==> src/rtl/piso_serializer.sv <==
// piso_serializer: parallel-in serial-out shifter, MSB first, DIV clocks per bit
module piso_serializer #(
  parameter int WIDTH = 8,
  parameter int DIV   = 4
) (
  input  logic             clk,
  input  logic             rst,
  input  logic [WIDTH-1:0] data_in,
  input  logic             load,
  output logic             ready,
  output logic             serial_bit,
  output logic             bit_valid,
  output logic             busy,
  output logic             done,
  output logic [1:0]       state
);
  localparam int BW = $clog2(WIDTH);
  localparam int DW = DIV > 1 ? $clog2(DIV) : 1;
  localparam logic [BW-1:0] BIT_LAST = BW'(WIDTH - 1);
  localparam logic [DW-1:0] DIV_LAST = DW'(DIV - 1);
  typedef enum logic [1:0] {IDLE = 2'd0, SHIFT = 2'd1, DONE = 2'd2} state_t;
  if (WIDTH < 2 || WIDTH > 32) begin : g_bad_width
    $error("piso_serializer: WIDTH must be 2..32");
  end
  if (DIV < 1 || DIV > 255) begin : g_bad_div
    $error("piso_serializer: DIV must be 1..255");
  end
  logic [1:0]       state_q;
  state_t           state_d;
  logic [WIDTH-1:0] shreg_q, shreg_d;
  logic [DW-1:0]    div_q, div_d;
  logic [BW-1:0]    bit_q, bit_d;
  logic             ser_q, ser_d;
  // registers; the unreachable code 2'd3 falls back to IDLE through the default arm below
  always_ff @(posedge clk or posedge rst) begin
    if (rst) begin
      state_q <= IDLE;
      shreg_q <= '0;
      div_q   <= '0;
      bit_q   <= '0;
      ser_q   <= 1'b0;
    end else begin
      state_q <= state_d;
      shreg_q <= shreg_d;
      div_q   <= div_d;
      bit_q   <= bit_d;
      ser_q   <= ser_d;
    end
  end
  // next state: capture on load in IDLE, step bits every DIV cycles in SHIFT, one DONE cycle
  always_comb begin
    state_d = IDLE;
    shreg_d = shreg_q;
    div_d   = div_q;
    bit_d   = bit_q;
    ser_d   = 1'b0;
    case (state_q)
      IDLE: if (load) begin
        shreg_d = data_in;
        ser_d   = data_in[WIDTH-1];
        div_d   = '0;
        bit_d   = '0;
        state_d = SHIFT;
      end
      SHIFT: begin
        state_d = SHIFT;
        ser_d   = ser_q;
        if (div_q == DIV_LAST) begin
          div_d = '0;
          if (bit_q == BIT_LAST) begin
            state_d = DONE;
            ser_d   = 1'b0;
          end else begin
            shreg_d = shreg_q << 1;
            ser_d   = shreg_q[WIDTH-2];
            bit_d   = bit_q + 1'b1;
          end
        end else begin
          div_d = div_q + 1'b1;
        end
      end
      default: state_d = IDLE;
    endcase
  end
  assign state      = state_q;
  assign serial_bit = ser_q;
  assign ready      = state_q == IDLE;
  assign busy       = state_q == SHIFT;
  assign done       = state_q == DONE;
  assign bit_valid  = state_q == SHIFT && div_q == DIV_LAST;
endmodule

==> config.mk <==
export PLATFORM = asap7
export DESIGN_NAME = piso_serializer
export DESIGN_NICKNAME = d
export VERILOG_FILES = /design/src/rtl/piso_serializer.sv
export SDC_FILE = /design/constraint.sdc
export NUM_CORES = 1
export LEC_CHECK = 0
export BUFFER_PORTS_ARGS = -buffer_cell BUFx2_ASAP7_75t_R
export CELL_PAD_IN_SITES_DETAIL_PLACEMENT = 1
export CELL_PAD_IN_SITES_GLOBAL_PLACEMENT = 2
export CORE_MARGIN = 2.5
export CORE_UTILIZATION = 35
export CORNER = WC
export DETAILED_ROUTE_END_ITERATION = 7
export GPL_TIMING_DRIVEN = 0
export PLACE_DENSITY_LB_ADDON = 0.1
export SETUP_SLACK_MARGIN = 10.0
export SLEW_MARGIN = 0
export SYNTH_ARGS = -nofsm -noshare
export SYNTH_HDL_FRONTEND = slang
export SYNTH_SLANG_ARGS = --single-unit
==> constraint.sdc <==
# times in ps, capacitances in fF
create_clock -name clk -period 505 [get_ports clk]
set_clock_uncertainty 5 [all_clocks]
set_input_delay 75.75 -clock clk [delete_from_list [all_inputs] [get_ports clk]]
set_output_delay 75.75 -clock clk [all_outputs]
set_load 5 [all_outputs]
* After elaboration in Yosys (flattened, before gate mapping)
Index checks and enable logic that the tools add are counted.
** Cells by class
- Reduce and logical (&&, ||, !) cells :: 5
- $add $sub $neg :: 2
- Muxes and demuxes :: 19
- Equal/unequal tests :: 7
** Operators by type and width (number)
- 7-bit two-way mux :: 3
- 7-bit one-hot mux with 2 select lines :: 1
- 3-bit two-way mux :: 3
- 2-bit two-way mux :: 4
- 2-bit one-hot mux with 2 select lines :: 2
- 3-bit one-hot mux with 2 select lines :: 1
- 2-bit == test, second input constant :: 2
- 1-bit two-way mux :: 4
- 2-bit inequality test, second input constant :: 2
- 4-bit AND reduction :: 1
- 3-bit by 1-bit adder with 3-bit output, second input constant :: 1
- 3-bit == test, second input constant :: 1
- 2-bit by 1-bit adder with 2-bit output, second input constant :: 1
- 2-bit by 1-bit == test with 1-bit output, second input constant :: 1
- 2-bit logical NOT :: 1
- 2-bit by 1-bit inequality test with 1-bit output, second input constant :: 1
- 1-bit one-hot mux with 2 select lines :: 1
- 2-bit AND reduction :: 1
- 2-bit nonzero test :: 1
- 1-bit logical AND :: 1
** Storage, ports and cells
- Flip-flop bits (word level) :: 15

* Depth between registers and ports, before layout
Gate-level depths: netlist (run 1).
- Depth in word-level cells :: 4
- Depth in mapped cells :: 6
- Gate-level depth less buffers :: 5

* Worst setup path after synthesis (run 1)
OpenSTA, ideal clock, no wires.
- Path kind :: reg2reg
- Start point :: register bit_q[0]
- End point :: register shreg_q[0]
- Setup slack :: 103.3 ps
- Cell stages (with the launch flop) :: 7
- Arrival :: 363.7 ps
- Cell sequence :: DFFASRHQNx1 -> OR3x1 -> OR3x1 -> BUFx5 -> NAND2x2 -> AO32x1 -> BUFx3
** On the way
- Longest elaborated chain between the ends :: 3
** Ends and longest elaborated chain
- from (decl) :: RTL line 32 : logic [BW-1:0] bit_q, bit_d;
- from (signal assigned) :: RTL line 46 : bit_q <= bit_d;
- 3-bit == test :: RTL line 70 : if (bit_q == BIT_LAST) begin
- 2-bit inequality test (no source line)
- 4-bit AND reduction (no source line)
- to (signal assigned) :: RTL line 44 : shreg_q <= shreg_d;
- to (decl) :: RTL line 30 : logic [WIDTH-1:0] shreg_q, shreg_d;
No other way between the ends.
A chain may end at the register's enable or synchronous reset.

* Worst setup path after layout (run 1)
- Start point :: register state_q[0], in the netlist state[0]
- End point :: output port bit_valid
** On the way
- Longest elaborated chain between the ends :: 2
** Ends and longest elaborated chain
- from (decl) :: RTL line 28 : logic [1:0] state_q;
- from (signal assigned) :: RTL line 43 : state_q <= state_d;
- 2-bit by 1-bit == test with 1-bit output :: RTL line 90 : assign bit_valid = state_q == SHIFT && div_q == DIV_LAST;
- 1-bit logical AND :: RTL line 90
- to (decl) :: RTL line 12 : output logic bit_valid,
No other way between the ends.

==> run_results.csv, run 1 <==
group,metric,value,unit
finish,drive_gt1_frac,0.333,
detailed_routing,drc,0,
finish,multi_input_area,5.61,um^2
cts,cts_setup_buffers,0,
detailed_routing,wl_m4,18,um
flow_run,max_cap_violations,0,
die,ios,18,
cts,cts_max_path_buffers,2,
logic_synthesis,synth.yosys.seq_area_share,0.450,
finish,num-fill-cells,247,
finish,antenna_cells,0,
critical_path,crit_required,424,ps
sta,setup_viol,0,
status,status,"complete, no violations",
place,hpwl,220,um
cts,postCtsHoldBufs,0,
detailed_routing,ant_nets,0,
cts,cts-buffers-inserted,3,
critical_path,startpoint,"state[0]",
logic_synthesis,syn_area,12.6,um^2
die,fp.coreArea,33.7,um^2
die,die-height,11.0,um
logic_synthesis,synth_seq_cells,15,
detailed_routing,vias,930,
detailed_routing,wl_m3,138,um
cts,cts_tree,"done",
sta,rsz0062_at_grt,"false",
global_route,grt_max_degree,16,
detailed_routing,initialDrtViolationCount,14,
sta,worstMarginPinSlew,198,ps
cts,htreeDepth,1,
finish,post-route-util,0.479,
detailed_routing,firstDrtPassIters,2,
finish,syn2layout_area_growth,27.7,%
critical_path,crit_chain,"BUFx6f, INVx2, NAND2x1, BUFx2, NOR2x1, BUFx2",
critical_path,crit_slowest_cell,"DFFASRHQNx1",
global_route,grt_pass1_wl,462,um
place,place.gp.congestion,0.465,
finish,final_area,16.1,um^2
sta,tns,0,ps
detailed_routing,m2_length,109,um
cts,cts_root_buffer,"BUFx2",
cts,clk_latency,64,ps
die,row_count,21,
critical_path,cp-start-kind,"flop",
global_route,grt-ovfl-total,0,
critical_path,critPathKind,"reg -> out",
logic_synthesis,ys_warn_count,1,
detailed_routing,routed_wl,280,um
critical_path,crit_family,"buffers and inverters",
logic_synthesis,synthCells,94,
sta,report.final.slew_viol_count,0,
critical_path,rr_startpoint,"bit_q[0]",
detailed_routing,routed_via_density,5.44,
sta,max_freq,2180,MHz
logic_synthesis,syn_area_per_cell,0.134,um^2
cts,clock_sinks,15,
sta,finalCriticalPeriod,460,ps
power_and_ir_drop,power_density,10800,nW/um^2
cts,ctsResizeCount,0,
power_and_ir_drop,leakagePower,160,nW
power_and_ir_drop,power.total,0.000175,W
place,dpl-instance-area,15.7,um^2
logic_synthesis,synth_cell_types,23,
critical_path,max_stage_delay,100,ps
global_route,grtUsageTotal,0.0293,
sta,relSlewSlack,0.382,
finish,fin_nets,141,
detailed_routing,wire_per_inst,1.64,um
power_and_ir_drop,irDropWorstVdd,1930,uV
cts,path_clk_slew,46,ps
critical_path,arrival,379,ps
die,die-width,11.0,um
critical_path,crit_buf_inv,4,
sta,fin_crit_sh,0.910,
critical_path,crit_path_max_fanout,10,
critical_path,critPathMostFrequentCell,"BUFx2",
global_route,grt_pass1_vias,956,
place,portBuffers,17,
die,initial_utilization,0.375,
sta,finalHoldViolCount,0,
worst_hold_path,hold_path.class,"in -> async",
finish,regArea,5.69,um^2
critical_path,endpoint_kind,"output port",
die,dieArea,121,um^2
flip-flops by register name, indices dropped and copies added (netlist names):
register and flops:
shreg_q 7, serial_bit 1, div_q 2, state 2, bit_q 3
worst paths after layout:
kind | cells past startpoint | slack (ps) | endpoint
setup reg to reg | 6 | 73 | shreg_q[0]
max in group asynchronous | 2 | 402 | serial_bit
hold / removal | 2 | 47 | shreg_q[4]
min in group clk | 3 | 54 | serial_bit
setup / recovery | 6 | 45 | bit_valid
hold reg to reg | 1 | 84 | bit_q[2]
final cells by class:
cell class,count,share of cell area
Inverter,14,0.0398
Tie cell,15,0.0407
Timing Repair Buffer,17,0.0769
Multi-Input combinational cell,58,0.348
Sequential cell,15,0.353
Buffer,6,0.0398
Clock buffer,4,0.0262
Tap cell,42,0.0759
power by group:
group          internal [W]  switching (W)  total (W)
clock network     0.0000112     0.00000933  0.0000206
registers         0.0000463     0.00000936  0.0000557
logic             0.0000503      0.0000481  0.0000985
total              0.000108      0.0000668   0.000175
kinds of logic (layout without fill, tap and decap cells):
logic type | Yosys count | count (layout) | share of synthesized area
AND/OR/NAND/NOR | 25 | 25 | 0.186
other | 1 | 15 | 0.00346
flip-flops | 15 | 15 | 0.450
AO/OA/AOI/OAI | 33 | 33 | 0.259
buffers and inverters | 20 | 41 | 0.102
routing by layer:
metal / part of all wire / track usage
M6: 0 / 0
M5: 0.046 / 0.0117
M7: 0 / 0
M4: 0.064 / 0.0128
M2: 0.39 / 0.0616
M3: 0.49 / 0.0564
metrics by stage:
stage          setup WS (ps)  hold slack (ps)  cells
2_1_floorplan            103             81.2    108
3_3_place_gp            79.7             85.3    167
3_5_place_dp            77.8             85.6    167
4_1_cts                 38.9             49.8    171
5_1_grt                 22.9             48.2    171
6_report                45.4             46.7    171
cell usage after synthesis:
library cell  count  share of area
AO21x1           16           0.11
NAND2x2           1          0.012
BUFx3             1         0.0069
BUFx5             1         0.0092
AND2x2            1         0.0069
INVx2             2         0.0092
OR2x2             1         0.0069
BUFx6f            2          0.023
OR3x1             4          0.028
AO32x1            2          0.018
OR4x1             1         0.0081
AOI22x1           1          0.012
INVx1            12          0.042
OAI21x1           2          0.018
AOI21x1           2          0.018
AND3x1            7          0.048
AND2x6            1          0.014
NOR2x1            4          0.028
OA21x2           10          0.081
BUFx2             2          0.012
TIEHIx1           1         0.0035
NAND2x1           5          0.035
DFFASRHQNx1      15           0.45
cell usage in the layout (no fill, tap or decap):
cell type	instances
AOI21x1	2
INVx2	2
INVx1	12
DFFASRHQNx1	15
BUFx2	22
AND2x6	1
NOR2x1	4
AOI22x1	1
BUFx5	1
OR2x2	1
OR3x1	4
AO21x1	16
BUFx3	1
OR4x1	1
AND2x2	1
BUFx6f	2
OA21x2	10
NAND2x1	5
BUFx10	1
OAI21x1	2
TIEHIx1	15
AND3x1	7
NAND2x2	1
AO32x1	2
Note: power is estimated with default switching activity, not from simulation.
==> run 2, diff against run 1 <==
Settings changed: BUFFER_PORTS_ARGS -buffer_cell BUFx2_ASAP7_75t_R to -buffer_cell BUFx4_ASAP7_75t_R, MAX_ROUTING_LAYER set to M5.
==> run_results.csv, run 2 (same netlist as run 1, synthesis figures left out) <==
group,metric,value,unit
critical_path,cp-start-kind,"flop",
critical_path,critPathKind,"reg -> out",
critical_path,endpoint_kind,"output port",
critical_path,crit_required,424,ps
die,fp.coreArea,33.7,um^2
die,dieArea,121,um^2
detailed_routing,drc,0,
finish,largest_reg_flops,7,
sta,rsz0062_at_grt,"false",
detailed_routing,wire_per_inst,1.67,um
finish,syn2layout_area_growth,30.6,%
sta,tns,0,ps
sta,finalHoldViolCount,0,
global_route,grt-ovfl-total,0,
place,portBuffers,17,
power_and_ir_drop,intPower,0.000106,W
global_route,grtUsageTotal,0.0392,
place,place.gp.congestion,0.482,
cts,postCtsHoldBufs,0,
cts,clock_sinks,15,
flow_run,max_cap_violations,0,
sta,setup_viol,0,
detailed_routing,firstDrtPassIters,2,
power_and_ir_drop,swShare,0.386,
power_and_ir_drop,leakagePower,173,nW
status,status,"complete, no violations",
cts,htreeDepth,1,
detailed_routing,initialDrtViolationCount,20,
power_and_ir_drop,seqPwrFrac,0.323,
cts,cts_root_buffer,"BUFx2",
detailed_routing,ant_nets,0,
cts,clk_latency,63,ps
finish,reg_top3,"shreg_q x7, bit_q x3",
finish,final_cell_mix,"BUFx4, AO21x1, DFFASRHQNx1, TIEHIx1, INVx1",
die,die-height,11.0,um
power_and_ir_drop,irDropWorstVdd,1940,uV
die,row_count,21,
sta,worstMarginPinSlew,197,ps
power_and_ir_drop,power_frac_comb,0.590,
detailed_routing,vias,936,
critical_path,arrival,382,ps
global_route,grt_pass1_wl,473,um
global_route,grt_max_degree,16,
finish,final_common_cell,"BUFx4",
power_and_ir_drop,power_density,10500,nW/um^2
global_route,grt_pass1_vias,948,
sta,finalCriticalPeriod,462,ps
place,hpwl,225,um
die,die-width,11.0,um
detailed_routing,routed_via_density,5.47,
finish,top_register,"shreg_q",
die,ios,18,
finish,drive_gt1_frac,0.333,
critical_path,crit_path_max_fanout,10,
sta,max_freq,2160,MHz
sta,report.final.slew_viol_count,0,
cts,cts_tree,"done",
worst_hold_path,hold_path.class,"in -> async",
cts,cts-buffers-inserted,3,
detailed_routing,routed_wl,285,um
power_and_ir_drop,p_clk_frac,0.087,
die,initial_utilization,0.375,
cts,cts_setup_buffers,0,
finish,fin_nets,141,
cts,path_clk_slew,42,ps
power_and_ir_drop,power.total,0.000173,W
finish,antenna_cells,0,
sta,relSlewSlack,0.385,
power_and_ir_drop,switching_power,0.0000667,W
sta,fin_crit_sh,0.916,
cts,cts_max_path_buffers,2,
cts,ctsResizeCount,0,
==> run 2: cell count changes in the layout (fill, tap and decap cells not counted) <==
| cell | before | now |
|---|---|---|
| BUFx10 | 1 | 0 |
| BUFx4 | 0 | 17 |
| BUFx2 | 22 | 6 |
==> run 2: power groups by stage <==
stage | clock network, W | logic [W] | registers (W)
finish | 0.0000149 | 0.000102 | 0.0000558
global route | 0.0000164 | 0.000107 | 0.0000568
CTS | 0.0000155 | 0.000103 | 0.0000558
detailed placement | 0 | 0.000102 | 0.0000567
global placement | 0 | 0.000101 | 0.0000564
floorplan | 0 | 0.0000859 | 0.0000555
==> run 2: metrics by stage <==
step | area [um^2] | worst slack [ps] | utilization | hold slack (ps) | std cells
after floorplan | 13.2 | 103 | - | 81.2 | 108
after global placement | 16.2 | 79.4 | 0.481 | 85.8 | 167
after detailed placement | 16.2 | 77.8 | 0.481 | 86.4 | 167
after CTS | 16.5 | 37.9 | 0.490 | 62.0 | 171
after global routing | 16.5 | 21.7 | 0.490 | 61.9 | 171
final | 16.5 | 42.6 | 0.490 | 60.7 | 171
==> run 2: layout make-up <==
cell class | count | area, um^2
Timing Repair Buffer | 17 | 1.74
Tie cell | 15 | 0.656
Inverter | 14 | 0.642
Buffer | 6 | 0.642
Tap cell | 42 | 1.22
Fill cell | 248 | 17.2
Clock buffer | 4 | 0.292
Multi-Input combinational cell | 58 | 5.61
Sequential cell | 15 | 5.69
==> run 2: critical path: stages, from the launching register on <==
cell         delay (ps)
DFFASRHQNx1          94
BUFx6f               36
INVx2                27
NAND2x1              27
BUFx2                57
NOR2x1               23
BUFx4                50
==> run 2: layer usage <==
metal	vias up	wire length, um	GRT usage
M1	366	-	-
M2	524	114	0.0657
M3	33	137	0.0579
M4	13	20	0.0112
M5	0	13	0.0114
M6	0	0	-
M7	-	0	-
==> run 2: worst paths after layout <==
path	startpoint	endpoint	slack, ps	depth (start not counted)
setup / recovery	state[0]	bit_valid	43	6
hold / removal	rst	shreg_q[4]	61	2
setup reg to reg	bit_q[0]	shreg_q[0]	74	6
hold reg to reg	bit_q[2]	bit_q[2]	87	1
max in group asynchronous	rst	shreg_q[1]	390	2
min in group clk	load	div_q[1]	62	3
==> run 3, diff against run 2 <==
Settings changed: REMOVE_ABC_BUFFERS set to 1.
==> run_results.csv, run 3 (same netlist as run 1, synthesis figures left out) <==
group,metric,value,unit
worst_hold_path,hold_depth,2,
sta,setup_viol,0,
cts,clk_latency,63,ps
sta,fin_crit_sh,0.867,
finish,fin_nets,138,
critical_path,endpoint,"busy",
die,initial_utilization,0.375,
critical_path,arrival,357,ps
critical_path,crit_chain,"INVx2, NAND2x2, INVx1, BUFx4",
finish,final_common_cell,"BUFx4",
critical_path,startpoint,"state[0]",
place,portBuffers,17,
detailed_routing,routed_wl,290,um
critical_path,crit_family,"buffers and inverters",
global_route,busiest_layer,"M2",
critical_path,crit_buf_inv,3,
finish,top_register,"shreg_q",
global_route,grt-ovfl-total,0,
detailed_routing,ant_nets,0,
place,place.gp.congestion,0.504,
status,status,"complete, no violations",
place,dp_slack,43.0,ps
flow_run,max_cap_violations,0,
cts,cts_root_buffer,"BUFx2",
detailed_routing,wire_per_inst,1.73,um
sta,setup_ws,67.3,ps
critical_path,critPathKind,"reg -> out",
sta,report.final.slew_viol_count,0,
sta,tns,0,ps
cts,htreeDepth,1,
detailed_routing,vias,919,
die,die-width,11.0,um
cts,cts_tree,"done",
detailed_routing,firstDrtPassIters,2,
die,dieArea,121,um^2
cts,path_clk_slew,43,ps
finish,num-fill-cells,253,
critical_path,crit_path_max_fanout,11,
finish,largest_reg_flops,7,
sta,finalHoldViolCount,0,
global_route,grt_max_degree,16,
finish,reg_top3,"shreg_q x7, bit_q x3",
die,ios,18,
cts,cts_max_path_buffers,2,
cts,cts-buffers-inserted,3,
finish,drive_gt1_frac,0.325,
cts,clock_sinks,15,
critical_path,rr_worst_depth,4,
critical_path,crit_cells,4,
critical_path,ff2ff_setup_slack,81,ps
detailed_routing,drc,0,
sta,finalCriticalPeriod,438,ps
sta,max_freq,2280,MHz
critical_path,crit_required,424,ps
global_route,grtUsagem3,0.0554,
critical_path,endpoint_kind,"output port",
cts,postCtsHoldBufs,0,
sta,worstMarginPinSlew,205,ps
die,fp.coreArea,33.7,um^2
worst_hold_path,hold_path.class,"in -> reg",
critical_path,max_stage_delay,106,ps
global_route,use_m4,0.0158,
sta,relSlewSlack,0.361,
power_and_ir_drop,power_density,10400,nW/um^2
global_route,grt.m2_usage,0.0631,
finish,final_cell_mix,"BUFx4, AO21x1, DFFASRHQNx1, TIEHIx1, INVx1",
die,die-height,11.0,um
power_and_ir_drop,leakagePower,161,nW
finish,syn2layout_area_growth,27.7,%
finish,antenna_cells,0,
critical_path,rr_endpoint,"shreg_q[0]",
critical_path,cp-start-kind,"flop",
global_route,grtUsageTotal,0.0395,
detailed_routing,routed_via_density,5.47,
global_route,grt_pass1_wl,474,um
sta,rsz0062_at_grt,"false",
die,row_count,21,
detailed_routing,initialDrtViolationCount,39,
power_and_ir_drop,irDropWorstVdd,1860,uV
global_route,grt_pass1_vias,925,
place,hpwl,212,um
critical_path,crit_slowest_cell,"DFFASRHQNx1",
critical_path,rr_startpoint,"bit_q[0]",
==> run 3: cell types whose count changed in the layout (fill, tap and decap cells not counted) <==
cell,delta
BUFx5,-1
BUFx6f,-2
NAND2x1,-1
BUFx3,-1
BUFx2,+1
NAND2x2,+1
==> run 3: repair_timing <==
item | CTS | global route
resized for setup | 1 | 0
endpoints found under the setup margin | 2 | 0
setup buffers | 3 | 0
==> run 3: worst register-to-register path, delay by kind of cell, from the launching register on <==
| family | cells | stage delay, ps |
|---|---|---|
| flops | 1 | 131 |
| compound gates | 1 | 52 |
| simple gates | 3 | 210 |
==> run 3: how the worst min path moves through the flow <==
| stage | slack [ps] | to | start |
|---|---|---|---|
| 6_report | 49 | shreg_q[0] | data_in[0] |
| 3_3_place_gp | 85 | bit_q[2] | bit_q[2] |
| 4_1_cts | 47 | shreg_q[0] | data_in[0] |
| 2_1_floorplan | 81 | bit_q[2] | bit_q[2] |
| 5_1_grt | 45 | shreg_q[0] | data_in[0] |
| 3_5_place_dp | 86 | bit_q[2] | bit_q[2] |
==> run 3: final cells by class <==
| cell class | count | area, um^2 | share of cell area |
|---|---|---|---|
| Inverter | 14 | 0.642 | 0.0398 |
| Clock buffer | 4 | 0.292 | 0.0181 |
| Multi-Input combinational cell | 58 | 5.67 | 0.352 |
| Tie cell | 15 | 0.656 | 0.0407 |
| Timing Repair Buffer | 20 | 1.95 | 0.121 |
| Tap cell | 42 | 1.22 | 0.0759 |
| Sequential cell | 15 | 5.69 | 0.353 |
==> run 3: stage by stage <==
step	instances	instance area [um^2]	util	total power [W]	hold WS, ps
2_1_floorplan	102	12.6	-	0.000135	81.2
6_report	168	16.1	0.479	0.000169	48.9
3_5_place_dp	161	15.6	0.462	0.000153	86.2
5_1_grt	168	16.1	0.479	0.000177	45.1
4_1_cts	168	16.1	0.479	0.000170	47.5
3_3_place_gp	161	15.6	0.462	0.000152	85.3
==> run 3: metal layers <==
layer  up-vias  routed length (um)
M7           -                   0
M6           0                   0
M5           0                  19
M4          14                  23
M3          32                 129
M2         513                 117
M1         360                   -
==> run 3: power by group <==
| part | switching, W | leakage [nW] | internal, W |
|---|---|---|---|
| combinational | 0.0000483 | 119 | 0.0000492 |
| sequential | 0.00000946 | 38.1 | 0.0000463 |
| clock | 0.00000887 | 3.77 | 0.00000626 |
| total | 0.0000666 | 161 | 0.000102 |
